The PDK used here is IHP SG13G2 with a modified .lib file: the timing, capacitance and power values were changed, while the .lef, .gds and wire RC files are unchanged. All results below are for the modified .lib, and differ from what the original PDK gives.

--- src/rtl/orion_soc_types.sv ---
// rtl/orion_soc_types.sv - shared register map, status bit positions and UART TX state encoding
package orion_soc_types;

  localparam int ADDRW = 32;
  localparam int DATAW = 32;
  localparam int MASKW = 4;

  localparam logic [3:0] OFF_TXDATA = 4'h0;
  localparam logic [3:0] OFF_STATUS = 4'h4;
  localparam logic [3:0] OFF_DIV    = 4'h8;
  localparam logic [3:0] OFF_RSVD   = 4'hC;

  typedef enum logic [1:0] {
    REG_TXDATA = OFF_TXDATA[3:2],
    REG_STATUS = OFF_STATUS[3:2],
    REG_DIV    = OFF_DIV[3:2],
    REG_RSVD   = OFF_RSVD[3:2]
  } reg_sel_e;

  localparam int STATUS_BUSY  = 0;
  localparam int STATUS_FULL  = 1;
  localparam int STATUS_EMPTY = 2;
  localparam int STATUS_OVF   = 3;

  typedef enum logic [1:0] {
    TX_IDLE,
    TX_START,
    TX_DATA,
    TX_STOP
  } tx_state_e;

  // A divider of zero would never end a bit; run it as one cycle per bit.
  function automatic logic [15:0] eff_div(input logic [15:0] d);
    return (d == 16'd0) ? 16'd1 : d;
  endfunction

endpackage

--- src/rtl/orion_uart_tx_if.sv ---
// rtl/orion_uart_tx_if.sv - core data-port request/response bundle for the UART TX block
interface orion_uart_tx_if;
  import orion_soc_types::*;

  logic [ADDRW-1:0] addr_i;
  logic [DATAW-1:0] wdata_i;
  logic [MASKW-1:0] mask_i;
  logic             we_i;
  logic             valid_i;
  logic [DATAW-1:0] rdata_o;
  logic             resp_o;

  modport master (output addr_i, wdata_i, mask_i, we_i, valid_i,
                  input  rdata_o, resp_o);
  modport slave  (input  addr_i, wdata_i, mask_i, we_i, valid_i,
                  output rdata_o, resp_o);
endinterface

--- src/rtl/sync_fifo.sv ---
// rtl/sync_fifo.sv - single-clock FIFO; pushes while full and pops while empty are ignored
module sync_fifo #(
  parameter int DEPTH = 8,
  parameter int DATAW = 8
) (
  input  logic             clk,
  input  logic             rst,
  input  logic             push,
  input  logic [DATAW-1:0] wdata,
  input  logic             pop,
  output logic [DATAW-1:0] rdata,
  output logic             full,
  output logic             empty
);
  localparam int AW = $clog2(DEPTH);

  logic [DATAW-1:0] mem [DEPTH];
  logic [AW:0]      wr_ptr;
  logic [AW:0]      rd_ptr;
  logic             do_push;
  logic             do_pop;

  // Extra pointer MSB distinguishes full from empty when the indices match.
  assign empty   = (wr_ptr == rd_ptr);
  assign full    = (wr_ptr[AW] != rd_ptr[AW]) && (wr_ptr[AW-1:0] == rd_ptr[AW-1:0]);
  assign do_push = push && !full;
  assign do_pop  = pop && !empty;
  assign rdata   = mem[rd_ptr[AW-1:0]];

  always_ff @(posedge clk or posedge rst) begin
    if (rst) begin
      wr_ptr <= '0;
      rd_ptr <= '0;
    end else begin
      if (do_push) wr_ptr <= wr_ptr + 1'b1;
      if (do_pop)  rd_ptr <= rd_ptr + 1'b1;
    end
  end

  always_ff @(posedge clk) begin
    if (do_push) mem[wr_ptr[AW-1:0]] <= wdata;
  end

endmodule

--- src/rtl/orion_uart_tx.sv ---
// rtl/orion_uart_tx.sv - memory-mapped 8N1 UART transmitter with FIFO, divider and sticky overflow
module orion_uart_tx
  import orion_soc_types::*;
#(
  parameter int CLK_DIV    = 16,
  parameter int FIFO_DEPTH = 8
) (
  input  logic                clk_i,
  input  logic                rst_i,
  orion_uart_tx_if.slave      bus,
  output logic                tx_o
);

  reg_sel_e         sel;
  logic             wr_req;
  logic             fifo_push;
  logic             fifo_pop;
  logic             fifo_full;
  logic             fifo_empty;
  logic [7:0]       fifo_rdata;
  logic             ovf_set;
  logic             ovf_clr;
  logic             busy;
  logic [DATAW-1:0] status_word;
  logic [DATAW-1:0] read_mux;
  logic             unused_bus;

  logic             ovf_q;
  logic [15:0]      div_q;
  logic             resp_q;
  logic [DATAW-1:0] rdata_q;

  tx_state_e        state;
  logic [7:0]       shreg;
  logic [15:0]      div_lat;
  logic [15:0]      cyc_cnt;
  logic [2:0]       bit_cnt;
  logic             bit_end;

  assign unused_bus = ^{bus.addr_i[ADDRW-1:4], bus.addr_i[1:0],
                        bus.wdata_i[DATAW-1:16], bus.mask_i[MASKW-1:2]};

  assign sel       = reg_sel_e'(bus.addr_i[3:2]);
  assign wr_req    = bus.valid_i && bus.we_i;
  assign fifo_push = wr_req && (sel == REG_TXDATA) && bus.mask_i[0];
  assign fifo_pop  = (state == TX_IDLE) && !fifo_empty;
  // A push against a full FIFO is lost even if the FSM pops in the same cycle.
  assign ovf_set   = fifo_push && fifo_full;
  assign ovf_clr   = wr_req && (sel == REG_STATUS) && bus.mask_i[0] && bus.wdata_i[3];
  assign busy      = (state != TX_IDLE) || !fifo_empty;

  sync_fifo #(
    .DEPTH (FIFO_DEPTH),
    .DATAW (8)
  ) u_fifo (
    .clk   (clk_i),
    .rst   (rst_i),
    .push  (fifo_push),
    .wdata (bus.wdata_i[7:0]),
    .pop   (fifo_pop),
    .rdata (fifo_rdata),
    .full  (fifo_full),
    .empty (fifo_empty)
  );

  always_comb begin
    status_word               = '0;
    status_word[STATUS_BUSY]  = busy;
    status_word[STATUS_FULL]  = fifo_full;
    status_word[STATUS_EMPTY] = fifo_empty;
    status_word[STATUS_OVF]   = ovf_q;
  end

  always_comb begin
    read_mux = '0;
    case (sel)
      REG_STATUS: read_mux = status_word;
      REG_DIV:    read_mux = {{(DATAW-16){1'b0}}, div_q};
      default:    read_mux = '0;
    endcase
  end

  always_ff @(posedge clk_i or posedge rst_i) begin
    if (rst_i) begin
      resp_q  <= 1'b0;
      rdata_q <= '0;
      ovf_q   <= 1'b0;
      div_q   <= 16'(CLK_DIV);
    end else begin
      resp_q  <= bus.valid_i;
      rdata_q <= (bus.valid_i && !bus.we_i) ? read_mux : '0;
      if (ovf_set)      ovf_q <= 1'b1;
      else if (ovf_clr) ovf_q <= 1'b0;
      if (wr_req && (sel == REG_DIV)) begin
        if (bus.mask_i[0]) div_q[7:0]  <= bus.wdata_i[7:0];
        if (bus.mask_i[1]) div_q[15:8] <= bus.wdata_i[15:8];
      end
    end
  end

  assign bus.resp_o  = resp_q;
  assign bus.rdata_o = rdata_q;

  assign bit_end = (cyc_cnt == div_lat - 16'd1);

  // tx_o is updated on the edge that enters each bit, so every bit lasts div_lat cycles.
  always_ff @(posedge clk_i or posedge rst_i) begin
    if (rst_i) begin
      state   <= TX_IDLE;
      tx_o    <= 1'b1;
      shreg   <= '0;
      div_lat <= 16'd1;
      cyc_cnt <= '0;
      bit_cnt <= '0;
    end else begin
      case (state)
        TX_IDLE: begin
          if (!fifo_empty) begin
            shreg   <= fifo_rdata;
            div_lat <= eff_div(div_q);
            cyc_cnt <= '0;
            bit_cnt <= '0;
            tx_o    <= 1'b0;
            state   <= TX_START;
          end
        end
        TX_START: begin
          if (bit_end) begin
            cyc_cnt <= '0;
            tx_o    <= shreg[0];
            state   <= TX_DATA;
          end else begin
            cyc_cnt <= cyc_cnt + 16'd1;
          end
        end
        TX_DATA: begin
          if (bit_end) begin
            cyc_cnt <= '0;
            if (bit_cnt == 3'd7) begin
              tx_o  <= 1'b1;
              state <= TX_STOP;
            end else begin
              tx_o    <= shreg[1];
              shreg   <= {1'b0, shreg[7:1]};
              bit_cnt <= bit_cnt + 3'd1;
            end
          end else begin
            cyc_cnt <= cyc_cnt + 16'd1;
          end
        end
        TX_STOP: begin
          if (bit_end) begin
            cyc_cnt <= '0;
            state   <= TX_IDLE;
          end else begin
            cyc_cnt <= cyc_cnt + 16'd1;
          end
        end
        default: state <= TX_IDLE;
      endcase
    end
  end

endmodule

--- src/flat_wrapper.sv ---
// flat-port wrapper written by rule: the top's interface ports become plain ports
module orion_uart_tx_flat import orion_soc_types::*;
#(
  parameter int CLK_DIV    = 16,
  parameter int FIFO_DEPTH = 8
)
  (clk_i, rst_i, tx_o, bus_addr_i, bus_wdata_i, bus_mask_i, bus_we_i, bus_valid_i, bus_rdata_o, bus_resp_o);
  orion_uart_tx_if bus_i ();
  input  logic clk_i;
  input  logic rst_i;
  output logic tx_o;
  input wire logic [$bits(bus_i.addr_i)-1:0] bus_addr_i;
  input wire logic [$bits(bus_i.wdata_i)-1:0] bus_wdata_i;
  input wire logic [$bits(bus_i.mask_i)-1:0] bus_mask_i;
  input wire logic [$bits(bus_i.we_i)-1:0] bus_we_i;
  input wire logic [$bits(bus_i.valid_i)-1:0] bus_valid_i;
  output wire logic [$bits(bus_i.rdata_o)-1:0] bus_rdata_o;
  output wire logic [$bits(bus_i.resp_o)-1:0] bus_resp_o;
  assign bus_i.addr_i = bus_addr_i;
  assign bus_i.wdata_i = bus_wdata_i;
  assign bus_i.mask_i = bus_mask_i;
  assign bus_i.we_i = bus_we_i;
  assign bus_i.valid_i = bus_valid_i;
  assign bus_rdata_o = bus_i.rdata_o;
  assign bus_resp_o = bus_i.resp_o;
  orion_uart_tx #(.CLK_DIV(CLK_DIV), .FIFO_DEPTH(FIFO_DEPTH)) u_core (.clk_i(clk_i), .rst_i(rst_i), .bus(bus_i), .tx_o(tx_o));
endmodule
--- config.mk ---
export PLATFORM = ihp-sg13g2
export DESIGN_NAME = orion_uart_tx_flat
export DESIGN_NICKNAME = d
export VERILOG_FILES = /design/src/rtl/orion_soc_types.sv /design/src/rtl/orion_uart_tx_if.sv /design/src/rtl/sync_fifo.sv /design/src/rtl/orion_uart_tx.sv /design/src/flat_wrapper.sv
export SDC_FILE = /design/constraint.sdc
export NUM_CORES = 1
export LEC_CHECK = 0
export ABC_AREA = 1
export BUFFER_PORTS_ARGS = -buffer_cell sg13g2_buf_4
export CAP_MARGIN = 20
export CORE_MARGIN = 20
export CORE_UTILIZATION = 52
export DETAILED_ROUTE_END_ITERATION = 16
export LIB_FILES = /design/modified/sg13g2_stdcell_typ_1p20V_25C.lib
export PLACE_DENSITY = 0.84
export SLEW_MARGIN = 20
export SYNTH_ARGS = -nofsm -noshare
export SYNTH_HDL_FRONTEND = slang
export SYNTH_SLANG_ARGS = --single-unit
--- constraint.sdc ---
create_clock -name clk_i -period 2.25 [get_ports clk_i]
set_input_delay 0.45 -clock clk_i [delete_from_list [all_inputs] [get_ports clk_i]]
set_output_delay 0.45 -clock clk_i [all_outputs]
set_load 0.1 [all_outputs]
--- ihp-sg13g2_excerpts/config.mk ---
# Some lines of ihp-sg13g2/config.mk
# The design's config.mk overrides what is set with ?=.
export DONT_USE_CELLS += \
sg13g2_lgcp_1 \
sg13g2_sighold \
sg13g2_slgcp_1 \
sg13g2_dfrbp_2
export IO_PLACER_V ?= Metal2
export IO_PLACER_H ?= Metal3
export MIN_ROUTING_LAYER    ?= Metal2
export MAX_ROUTING_LAYER    ?= Metal5
--- ihp-sg13g2_excerpts/tech.lef ---
# Some lines of ihp-sg13g2/lef/sg13g2_tech.lef
LAYER Metal2
  TYPE ROUTING ;
  DIRECTION VERTICAL ;
  PITCH 0.48 ;
  WIDTH 0.20 ;
END Metal2
LAYER Metal3
  TYPE ROUTING ;
  DIRECTION HORIZONTAL ;
  PITCH 0.42 ;
  WIDTH 0.20 ;
END Metal3
LAYER Metal4
  TYPE ROUTING ;
  DIRECTION VERTICAL ;
  PITCH 0.48 ;
  WIDTH 0.20 ;
END Metal4
LAYER Metal5
  TYPE ROUTING ;
  DIRECTION HORIZONTAL ;
  PITCH 0.42 ;
  WIDTH 0.20 ;
END Metal5
# Some lines of ihp-sg13g2/lef/sg13g2_stdcell.lef
SITE CoreSite
  CLASS CORE ;
  SIZE 0.48 BY 3.78 ;
END CoreSite
--- ihp-sg13g2_excerpts/setRC.tcl ---
# Some lines of ihp-sg13g2/setRC.tcl
# kohm/um and pF/um, for estimates until the routed wires are extracted.
set_layer_rc -layer Metal2 -resistance 2.53519E-03 -capacitance 1.69121E-04
set_layer_rc -layer Metal3 -resistance 1.54329E-03 -capacitance 1.82832E-04
set_layer_rc -layer Metal4 -resistance 6.31424E-04 -capacitance 1.66454E-04
set_layer_rc -layer Metal5 -resistance 6.84051E-04 -capacitance 8.57431E-05
set_wire_rc -signal -resistance 2.07259E-03 -capacitance 1.73072E-04
set_wire_rc -clock -resistance 2.48603E-03 -capacitance 1.44812E-04
--- ihp-sg13g2_excerpts/modified/cells.lib ---
/* Modified .lib (not the original IHP SG13G2 values) */
/* Excerpt of the modified library that the flow read. Cells: for some kinds of gate, the type with
   the most total area after synthesis. It also covers part of the worst setup path after layout.
   Some of that path's arcs have their delay table, with only the index points near the path's slews
   and loads. Where several tables fit an arc's edges, the slowest sets its delay; tables that set
   no delay on this path are left out. The other tables are samples, cut to their first index
   points. Other cells, attributes and tables are omitted. */
/* /design/modified/sg13g2_stdcell_typ_1p20V_25C.lib (modified) */
library (sg13g2_stdcell_typ_1p20V_25C) {
  delay_model : table_lookup;
  capacitive_load_unit (1,pf);
  leakage_power_unit : "1pW";
  time_unit : "1ns";
  voltage_unit : "1V";
  nom_voltage : 1.2;
  power_lut_template (POWER_7x7ds1) {
    variable_1 : input_transition_time;
    variable_2 : total_output_net_capacitance;
  }
  lu_table_template (TIMING_DELAY_7x7ds1) {
    variable_1 : input_net_transition;
    variable_2 : total_output_net_capacitance;
  }
  power_lut_template (passive_POWER_7x1ds1) {
    variable_1 : input_transition_time;
  }
  cell (sg13g2_a21oi_1) {
    area : 9.072;
    cell_leakage_power : 133.938;
    pin (Y) {
      direction : "output";
      function : "!((A1*A2)+B1)";
      max_capacitance : 0.3;
      timing () {
        related_pin : "A1";
        timing_sense : negative_unate;
        timing_type : combinational;
        cell_rise (TIMING_DELAY_7x7ds1) {
          index_1 ("0.0186, 0.0966, 0.174");
          index_2 ("0.001, 0.0234");
          values ( \
            "0.0473793, 0.18049", \
            "0.0733743, 0.213274", \
            "0.087604, 0.240837" \
          );
        }
      }
    }
    pin (A1) {
      direction : "input";
      capacitance : 0.0044606;
    }
    pin (A2) {
      direction : "input";
      capacitance : 0.00451325;
    }
    pin (B1) {
      direction : "input";
      capacitance : 0.00425987;
    }
  }
  cell (sg13g2_and3_1) {
    area : 12.7008;
    cell_leakage_power : 101.197;
    pin (X) {
      direction : "output";
      function : "(A*B*C)";
      max_capacitance : 0.3;
      timing () {
        related_pin : "A";
        timing_sense : positive_unate;
        timing_type : combinational;
        cell_rise (TIMING_DELAY_7x7ds1) {
          index_1 ("0.0186, 0.0966, 0.174");
          index_2 ("0.001, 0.0234");
          values ( \
            "0.0890014, 0.163853", \
            "0.120483, 0.19584", \
            "0.143401, 0.220277" \
          );
        }
      }
    }
    pin (A) {
      direction : "input";
      capacitance : 0.00284001;
    }
    pin (B) {
      direction : "input";
      capacitance : 0.00281614;
    }
    pin (C) {
      direction : "input";
      capacitance : 0.00282518;
    }
  }
  cell (sg13g2_buf_1) {
    area : 7.2576;
    cell_leakage_power : 121.349;
    pin (X) {
      direction : "output";
      function : "A";
      max_capacitance : 0.3;
    }
    pin (A) {
      direction : "input";
      capacitance : 0.00316875;
    }
  }
  cell (sg13g2_buf_2) {
    area : 9.072;
    pin (X) {
      direction : "output";
      function : "A";
      max_capacitance : 0.6;
      timing () {
        related_pin : "A";
        timing_sense : positive_unate;
        timing_type : combinational;
        cell_rise (TIMING_DELAY_7x7ds1) {
          index_1 ("0.0186, 0.0966");
          index_2 ("0.0468, 0.078, 0.1296");
          values ( \
            "0.109796, 0.147871, 0.210469", \
            "0.143309, 0.181343, 0.243897" \
          );
        }
      }
    }
    pin (A) {
      direction : "input";
      capacitance : 0.00366696;
    }
  }
  cell (sg13g2_dfrbpq_1) {
    area : 48.9888;
    cell_leakage_power : 331.835;
    pin (Q) {
      direction : "output";
      function : "IQ";
      max_capacitance : 0.3;
      timing () {
        related_pin : "CLK";
        timing_sense : non_unate;
        timing_type : rising_edge;
        cell_fall (TIMING_DELAY_7x7ds1) {
          index_1 ("0.0186, 0.0966");
          index_2 ("0.0234, 0.039");
          values ( \
            "0.196571, 0.229107", \
            "0.232042, 0.264707" \
          );
        }
      }
    }
    pin (CLK) {
      direction : "input";
      capacitance : 0.00307434;
      internal_power () {
        rise_power (passive_POWER_7x1ds1) {
          index_1 ("0.0186, 0.0966, 0.174");
          values ( \
            "0.00905838, 0.00874161, 0.00876326" \
          );
        }
      }
    }
    pin (D) {
      direction : "input";
      capacitance : 0.00157578;
    }
    pin (RESET_B) {
      direction : "input";
      capacitance : 0.00564619;
    }
    ff (IQ,IQN) {
      clear : "RESET_B'";
      clocked_on : "CLK";
      next_state : "D";
    }
  }
  cell (sg13g2_inv_1) {
    area : 5.4432;
    cell_leakage_power : 63.0032;
    pin (Y) {
      direction : "output";
      function : "!(A)";
      max_capacitance : 0.3;
    }
    pin (A) {
      direction : "input";
      capacitance : 0.00344094;
    }
  }
  cell (sg13g2_inv_4) {
    area : 10.8864;
    pin (Y) {
      direction : "output";
      function : "!(A)";
      max_capacitance : 1.2;
      timing () {
        related_pin : "A";
        timing_sense : negative_unate;
        timing_type : combinational;
        cell_rise (TIMING_DELAY_7x7ds1) {
          index_1 ("0.0966, 0.174, 0.3294");
          index_2 ("0.001, 0.0936, 0.156");
          values ( \
            "0.0326193, 0.133165, 0.180506", \
            "0.0398694, 0.168357, 0.221387", \
            "0.0482522, 0.222803, 0.289596" \
          );
        }
      }
    }
    pin (A) {
      direction : "input";
      capacitance : 0.0134653;
    }
  }
  cell (sg13g2_mux2_1) {
    area : 18.144;
    cell_leakage_power : 332.558;
    pin (X) {
      direction : "output";
      function : "(!S*A0)+(S*A1)";
      max_capacitance : 0.3;
      timing () {
        related_pin : "A0";
        timing_sense : positive_unate;
        timing_type : combinational;
        cell_rise (TIMING_DELAY_7x7ds1) {
          index_1 ("0.0186, 0.0966");
          index_2 ("0.001, 0.0234, 0.039");
          values ( \
            "0.0653205, 0.123709, 0.160411", \
            "0.0946831, 0.153347, 0.190128" \
          );
        }
      }
    }
    pin (A0) {
      direction : "input";
      capacitance : 0.00350349;
    }
    pin (A1) {
      direction : "input";
      capacitance : 0.00363461;
    }
    pin (S) {
      direction : "input";
      capacitance : 0.00636339;
    }
  }
  cell (sg13g2_nand2_1) {
    area : 7.2576;
    cell_leakage_power : 82.0581;
    pin (Y) {
      direction : "output";
      function : "!(A*B)";
      max_capacitance : 0.3;
      internal_power () {
        related_pin : "B";
        rise_power (POWER_7x7ds1) {
          index_1 ("0.0186, 0.0966");
          index_2 ("0.001, 0.0234");
          values ( \
            "0.00182224, 0.00196007", \
            "0.00167973, 0.0018329" \
          );
        }
      }
    }
    pin (A) {
      direction : "input";
      capacitance : 0.00412688;
    }
    pin (B) {
      direction : "input";
      capacitance : 0.00425871;
    }
  }
  cell (sg13g2_nand4_1) {
    area : 10.8864;
    pin (Y) {
      direction : "output";
      function : "!(A*B*C*D)";
      max_capacitance : 0.3;
      timing () {
        related_pin : "A";
        timing_sense : negative_unate;
        timing_type : combinational;
        cell_fall (TIMING_DELAY_7x7ds1) {
          index_1 ("0.0186, 0.0966");
          index_2 ("0.001, 0.0234");
          values ( \
            "0.0388567, 0.160623", \
            "0.056633, 0.183261" \
          );
        }
      }
    }
    pin (A) {
      direction : "input";
      capacitance : 0.00410557;
    }
    pin (B) {
      direction : "input";
      capacitance : 0.00430479;
    }
    pin (C) {
      direction : "input";
      capacitance : 0.00433157;
    }
    pin (D) {
      direction : "input";
      capacitance : 0.00428906;
    }
  }
  cell (sg13g2_nor2_1) {
    area : 7.2576;
    cell_leakage_power : 105.313;
    pin (Y) {
      direction : "output";
      function : "!(A+B)";
      max_capacitance : 0.3;
      timing () {
        related_pin : "B";
        timing_sense : negative_unate;
        timing_type : combinational;
        cell_rise (TIMING_DELAY_7x7ds1) {
          index_1 ("0.0966, 0.174, 0.3294");
          index_2 ("0.001, 0.0234, 0.039");
          values ( \
            "0.0484042, 0.168646, 0.243506", \
            "0.0586596, 0.196253, 0.272181", \
            "0.0726554, 0.244739, 0.328517" \
          );
        }
      }
    }
    pin (A) {
      direction : "input";
      capacitance : 0.00462183;
    }
    pin (B) {
      direction : "input";
      capacitance : 0.00443697;
    }
  }
  cell (sg13g2_o21ai_1) {
    area : 9.072;
    cell_leakage_power : 83.5824;
    pin (Y) {
      direction : "output";
      function : "!((A1+A2)*B1)";
      max_capacitance : 0.3;
      timing () {
        related_pin : "A1";
        timing_sense : negative_unate;
        timing_type : combinational;
        cell_rise (TIMING_DELAY_7x7ds1) {
          index_1 ("0.0186, 0.0966, 0.174");
          index_2 ("0.001, 0.0234, 0.039");
          values ( \
            "0.0721888, 0.241517, 0.357463", \
            "0.102976, 0.276515, 0.392766", \
            "0.122995, 0.306466, 0.423143" \
          );
        }
      }
      internal_power () {
        related_pin : "B1";
        rise_power (POWER_7x7ds1) {
          index_1 ("0.0186, 0.0966");
          index_2 ("0.001, 0.0234, 0.039");
          values ( \
            "0.00157079, 0.00204713, 0.00204006", \
            "0.00142854, 0.00182821, 0.00186435" \
          );
        }
      }
    }
    pin (A1) {
      direction : "input";
      capacitance : 0.00424815;
    }
    pin (A2) {
      direction : "input";
      capacitance : 0.00420916;
    }
    pin (B1) {
      direction : "input";
      capacitance : 0.00404413;
    }
  }
  cell (sg13g2_tiehi) {
    area : 7.2576;
    cell_leakage_power : 73.7439;
    pin (L_HI) {
      direction : "output";
      function : "1";
    }
  }
  cell (sg13g2_xnor2_1) {
    area : 14.5152;
    cell_leakage_power : 177.238;
    pin (Y) {
      direction : "output";
      function : "!(A^B)";
      max_capacitance : 0.3;
      timing () {
        related_pin : "B";
        timing_sense : positive_unate;
        timing_type : combinational;
        when : "A";
        cell_fall (TIMING_DELAY_7x7ds1) {
          index_1 ("0.174, 0.3294");
          index_2 ("0.001, 0.0234");
          values ( \
            "0.0873236, 0.153698", \
            "0.108188, 0.17641" \
          );
        }
      }
    }
    pin (A) {
      direction : "input";
      capacitance : 0.00787051;
    }
    pin (B) {
      direction : "input";
      capacitance : 0.00712363;
    }
  }
}
Results with the modified .lib:
# The excerpt's cells in the synthesized netlist

Cells by type:

| library cell                  | number | total area (um^2) |
|---|---|---|
| dfrbpq_1                      | 152    | 7,446.3 |
| nand2_1                       | 217    | 1,574.9 |
| o21ai_1                       | 101    | 916.3 |
| inv_1                         | 93     | 506.2 |
| nor2_1                        | 56     | 406.4 |
| buf_1                         | 44     | 319.3 |
| nand4_1                       | 27     | 293.9 |
| xnor2_1                       | 19     | 275.8 |
| a21oi_1                       | 21     | 190.5 |
| mux2_1                        | 8      | 145.2 |
| and3_1                        | 11     | 139.7 |
| inv_4                         | 3      | 32.7 |
| tiehi                         | 1      | 7.3 |
| types not in the excerpt (14) | 118    | 1,210.2 |
| all cells                     | 871    | 13,464.7 |

# Slew, load and delay along the final worst setup path

Extracted parasitics: loads include the wires, and delays are computed at the effective capacitance, not at the whole load.

Path type: register to register
Launch clock arrival: 0.3574 ns

Arc by arc:

| library cell | arc    | edge in and out | input wire delay (ns) | slew at the input (ns) | output load (pF) | cell delay (ns) |
|---|---|---|---|---|---|---|
| dfrbpq_1     | CLK->Q | rise->fall      | 0.0000                | 0.0232                 | 0.0372           | 0.2274 |
| inv_4        | A->Y   | fall->rise      | 0.0001                | 0.1119                 | 0.0157           | 0.0509 |
| nand3_1      | A->Y   | rise->fall      | 0.0001                | 0.0401                 | 0.0239           | 0.1315 |
| nor2_2       | B->Y   | fall->rise      | 0.0001                | 0.1466                 | 0.0056           | 0.0644 |
| nand4_1      | A->Y   | rise->fall      | 0.0001                | 0.0513                 | 0.0216           | 0.1600 |
| nor2_2       | B->Y   | fall->rise      | 0.0002                | 0.1784                 | 0.0131           | 0.0967 |
| nand4_1      | A->Y   | rise->fall      | 0.0001                | 0.0787                 | 0.0152           | 0.1319 |
| nor2_1       | B->Y   | fall->rise      | 0.0001                | 0.1355                 | 0.0054           | 0.0789 |
| nand4_1      | A->Y   | rise->fall      | 0.0000                | 0.0664                 | 0.0212           | 0.1622 |
| xnor2_1      | B->Y   | fall->fall      | 0.0005                | 0.1762                 | 0.0101           | 0.1147 |
| nor2_2       | A->Y   | fall->rise      | 0.0001                | 0.0588                 | 0.0211           | 0.0951 |
| nand2_2      | A->Y   | rise->fall      | 0.0005                | 0.0860                 | 0.0210           | 0.0662 |
| nand2_2      | A->Y   | fall->rise      | 0.0003                | 0.0554                 | 0.0094           | 0.0295 |
| nand3_1      | A->Y   | rise->fall      | 0.0000                | 0.0306                 | 0.0386           | 0.1876 |
| inv_4        | A->Y   | fall->rise      | 0.0005                | 0.2267                 | 0.0327           | 0.0919 |
| buf_2        | A->X   | rise->rise      | 0.0002                | 0.0762                 | 0.0764           | 0.1697 |
| nand2b_1     | B->Y   | rise->fall      | 0.0015                | 0.1405                 | 0.0050           | 0.0612 |
| nand2_1      | A->Y   | fall->rise      | 0.0000                | 0.0370                 | 0.0024           | 0.0218 |

Arrival time: 2.3034 ns
Data required time: 2.5019 ns
Setup slack: 0.1985 ns

Results with the modified .lib:
==> metrics.md <==
| Metric | Value |
|---|---|
| Worst-margin pin slew | 0.405 ns |
| Seq/Total Area, Yosys | 0.553 |
| Commonest non-fill, non-tap cell in the layout | nand2_1 |
| # hold bufs at CTS | 0 |
| Fmax | 0.487 GHz |
| Synth top area cells | dfrbpq_1 55%, nand2_1 12%, o21ai_1 6.8% |
| Ys flop type | dfrbpq_1 |
| Outcome | finished with violations |
| Gate Count Post-Synth | 871 |
| Most frequent cells in the layout | 217 x nand2_1, 152 x dfrbpq_1, 101 x o21ai_1, 92 x inv_1, 64 x tiehi |
| Metal2 wire length | 14,200 um |
| Worst Path Required | 2.50 ns |
| CTS tree | built |
| Worst Path Arrival | 2.30 ns |
| Worst-path maximum fanout | 8 |
| I/O pin count | 106 |
| Post-place instance area | 14,600 um^2 |
| Vias in the first global route | 5,888 |
| Leading area contributor after synthesis | dfrbpq_1 |
| Cell area power density | about 450 nW/um^2 |
| WL per Instance | 23.4 um |
| DR iter-0 viols | 406 |
| Share of cells above drive strength 1 | 0.114 |
| Row Count | 41 |
| Endpoint class of the critical path | flip-flop |
| R2R Path Start | u_core.div_lat[1] |
| DP HPWL | between 15,000 and 20,000 um |
| Largest family of logic cells by synthesized area | simple AND/OR/NAND/NOR gates |
| Post-synthesis compound-gate area fraction | 0.0822 |
| Layout Skew | 0.00569 ns |
| Routed wl Metal4 | 1080 um |
| Setup_tns | 0 ns |
| Peak VDD IR | 5150 uV |
| Worst Hold Class | primary input to flip-flop |
| Die area | 40,400 um^2 |
| Post-route cell area | 16,200 um^2 |
| NumNets Final | 1,121 |
| CP Launch Type | flip-flop |
| Worst r2r dst | u_core.shreg[7] |
| Top cell type's share of synthesized area | 0.553 |
| Starting Density | 0.542 |
| Chip Height | 201 um |
| Die W | about 200 um |
| Total global-route track usage | 0.0832 |
| R2r setup slk | 0.20 ns |
| Initial antenna violation count | 0 |
| Via-per-instance ratio | 5.75 |
| Final hold vios | 0 |
| Largest net degree at the start of global routing | 17 |
| Routability congestion estimate | 0.458 |
| Buf+Inv Stages, Crit Path | 3 |
| Worst path cell trace | inv_4, nand3_1, nor2_2, nand4_1, nor2_2, nand4_1, nor2_1, nand4_1, xnor2_1, nor2_2, nand2_2, nand2_2, nand3_1, inv_4, buf_2, nand2b_1, nand2_1 |
| First-pass GRT wire length | 38,900 um |
| Syn_area_per_cell | 15.5 um^2 |
| CTS Buffer Depth | 3 |
| Slew Limit Fails | 0 |
| Simple-gate share of the synthesized area | 0.255 |
| CTS root buf | buf_8 |
| Reg2reg path depth | 17 |
| Final setup fails | 0 |
| Tcrit/Tclk final | 0.912 |
| Kind of critical path | flip-flop to flip-flop |
| Hold Path Sink | u_core.bus.resp_o |
| DR vias | 6,066 |
| Core area | 24,800 um^2 |
| Largest stage delay, worst path | 0.23 ns |
| Synth Register Bits | 152 |
| CP delay by family, top | simple AND/OR/NAND/NOR gates |
| Hold_sp | bus_valid_i |
| CTS buffer count | 49 |
| Antenna Violating Nets Remaining | 0 |
| Lkg Pwr | around 750 nW |
| Diodes inserted | 0 |
| Failing checks | max-fanout violations |
| Mux cell area share after synthesis | 0.0108 |
| DRC violations left | 0 |
| Max-cap violations | 0 |
| Area delta synth->final | 20.4% |
| Minimum clock period | 2.05 ns |
| Remaining Overflow, GRT | 0 |
| Stages on worst setup path | 17 |
| Worst hold stages | 1 |
| Post-Route WL | 24,700 um |
| Clk slew on worst S/H paths | 0.02 ns |
| Post-synthesis xor/xnor area fraction | 0.0280 |
| PortBufs | 41 |
| Setup Buffers After CTS | 0 |
| Synth Cell Area | 13,500 um^2 |
| Synth Warn # | 1 |
| TritonCTS Sinks | roughly 150 |
| Clock latency at the later pin of the worst-skew pair | ~0.36 ns |
| RSZ-0062 raised after global routing | false |
| DR pass1 iterations | 5 |
| Htree depth | 5 |
| Metal3 WL | 9400 um |
| Synth unique cells | 27 |
| # Taps | 0 |
| Max_slew headroom | 0.838 |
| CP max stage cell | dfrbpq_1 |
| Power, Total | slightly above 7 mW |
| Cts repair resizes | 0 |
| Pins over their fanout limit | 1 |
==> flip-flops by register name, summed over array words and instances, names as in the netlist <==
signal	cells
u_core.u_fifo.mem	64
u_core.bus.rdata_o	16
u_core.cyc_cnt	16
u_core.div_lat	16
u_core.div_q	16
u_core.shreg	8
u_core.u_fifo.rd_ptr	4
u_core.u_fifo.wr_ptr	4
u_core.bit_cnt	3
u_core.state	2
u_core.bus.resp_o	1
u_core.ovf_q	1
u_core.tx_o	1
==> cells in the mapped netlist (2+ instances only) <==
master / number
nor2b_2: 3
nand2_1: 217
nand2_2: 16
inv_4: 3
nor2_1: 56
nor2_2: 3
and3_1: 11
nand3b_1: 2
inv_1: 93
a21oi_1: 21
buf_4: 4
nand3_1: 37
xor2_1: 7
nor2b_1: 5
nor3_1: 7
nor4_1: 4
xnor2_1: 19
nand4_1: 27
buf_1: 44
dfrbpq_1: 152
o21ai_1: 101
nand2b_1: 27
mux2_1: 8
==> worst max path at each step <==
stage	startpoint	end	slack, ns
2_1_floorplan	u_core.div_lat[1]	u_core.shreg[1]	0.61
5_1_grt	u_core.div_lat[1]	u_core.shreg[7]	0.01
6_report	u_core.div_lat[1]	u_core.shreg[7]	0.20
4_1_cts	u_core.div_lat[1]	u_core.shreg[7]	0.21
3_5_place_dp	u_core.div_lat[1]	u_core.shreg[7]	0.23
3_3_place_gp	u_core.div_lat[0]	u_core.shreg[7]	0.28
==> per-stage QoR <==
stage | utilization | hold slack (ns) | setup slack, ns | cells
after floorplan | - | 0.240 | 0.605 | 949
after detailed placement | 0.589 | 0.249 | 0.229 | 998
after global routing | 0.652 | 0.149 | 0.0146 | 1055
after CTS | 0.652 | 0.157 | 0.212 | 1055
final | 0.652 | 0.174 | 0.198 | 1055
after global placement | 0.589 | 0.249 | 0.275 | 998
==> cells by family (layout without fill, tap and decap cells) <==
group	count (synthesis)	after routing
AOI/OAI and AO/OA	122	122
buffers and inverters	145	251
xor gates and xnor gates	26	26
and+or+nand+nor	416	416
DFF	152	152
muxes	8	8
other	2	80
==> report_power, final <==
part | total (mW) | internal, mW | switching (mW)
combinational | 0.527 | 0.163 | 0.364
sequential | 3.50 | 3.34 | 0.157
clock | 3.22 | 2.11 | 1.11
==> worst reg2reg max path, delay by kind of cell, from the launching register on <==
kind          cells  stage delay, ns
xor+xnor          1            0.12
buf+inv           3            0.31
flops             1            0.23
simple gates     13            1.29
==> layout make-up <==
class	instances	area, um^2
timing repair buffer	98	1010
clock buffer	57	1560
inverter	96	541
multi-input combinational	572	5060
fill	1166	8640
sequential	152	7450
tie	80	581
==> routing by layer <==
metal,GRT usage,vias up,part of all wire
Metal2,0.229,2695,0.57
Metal5,0,-,0.00020
Metal4,0,2,0.044
Metal3,0.116,191,0.38
Metal1,-,3178,-
(Power assumes the default switching activity.)
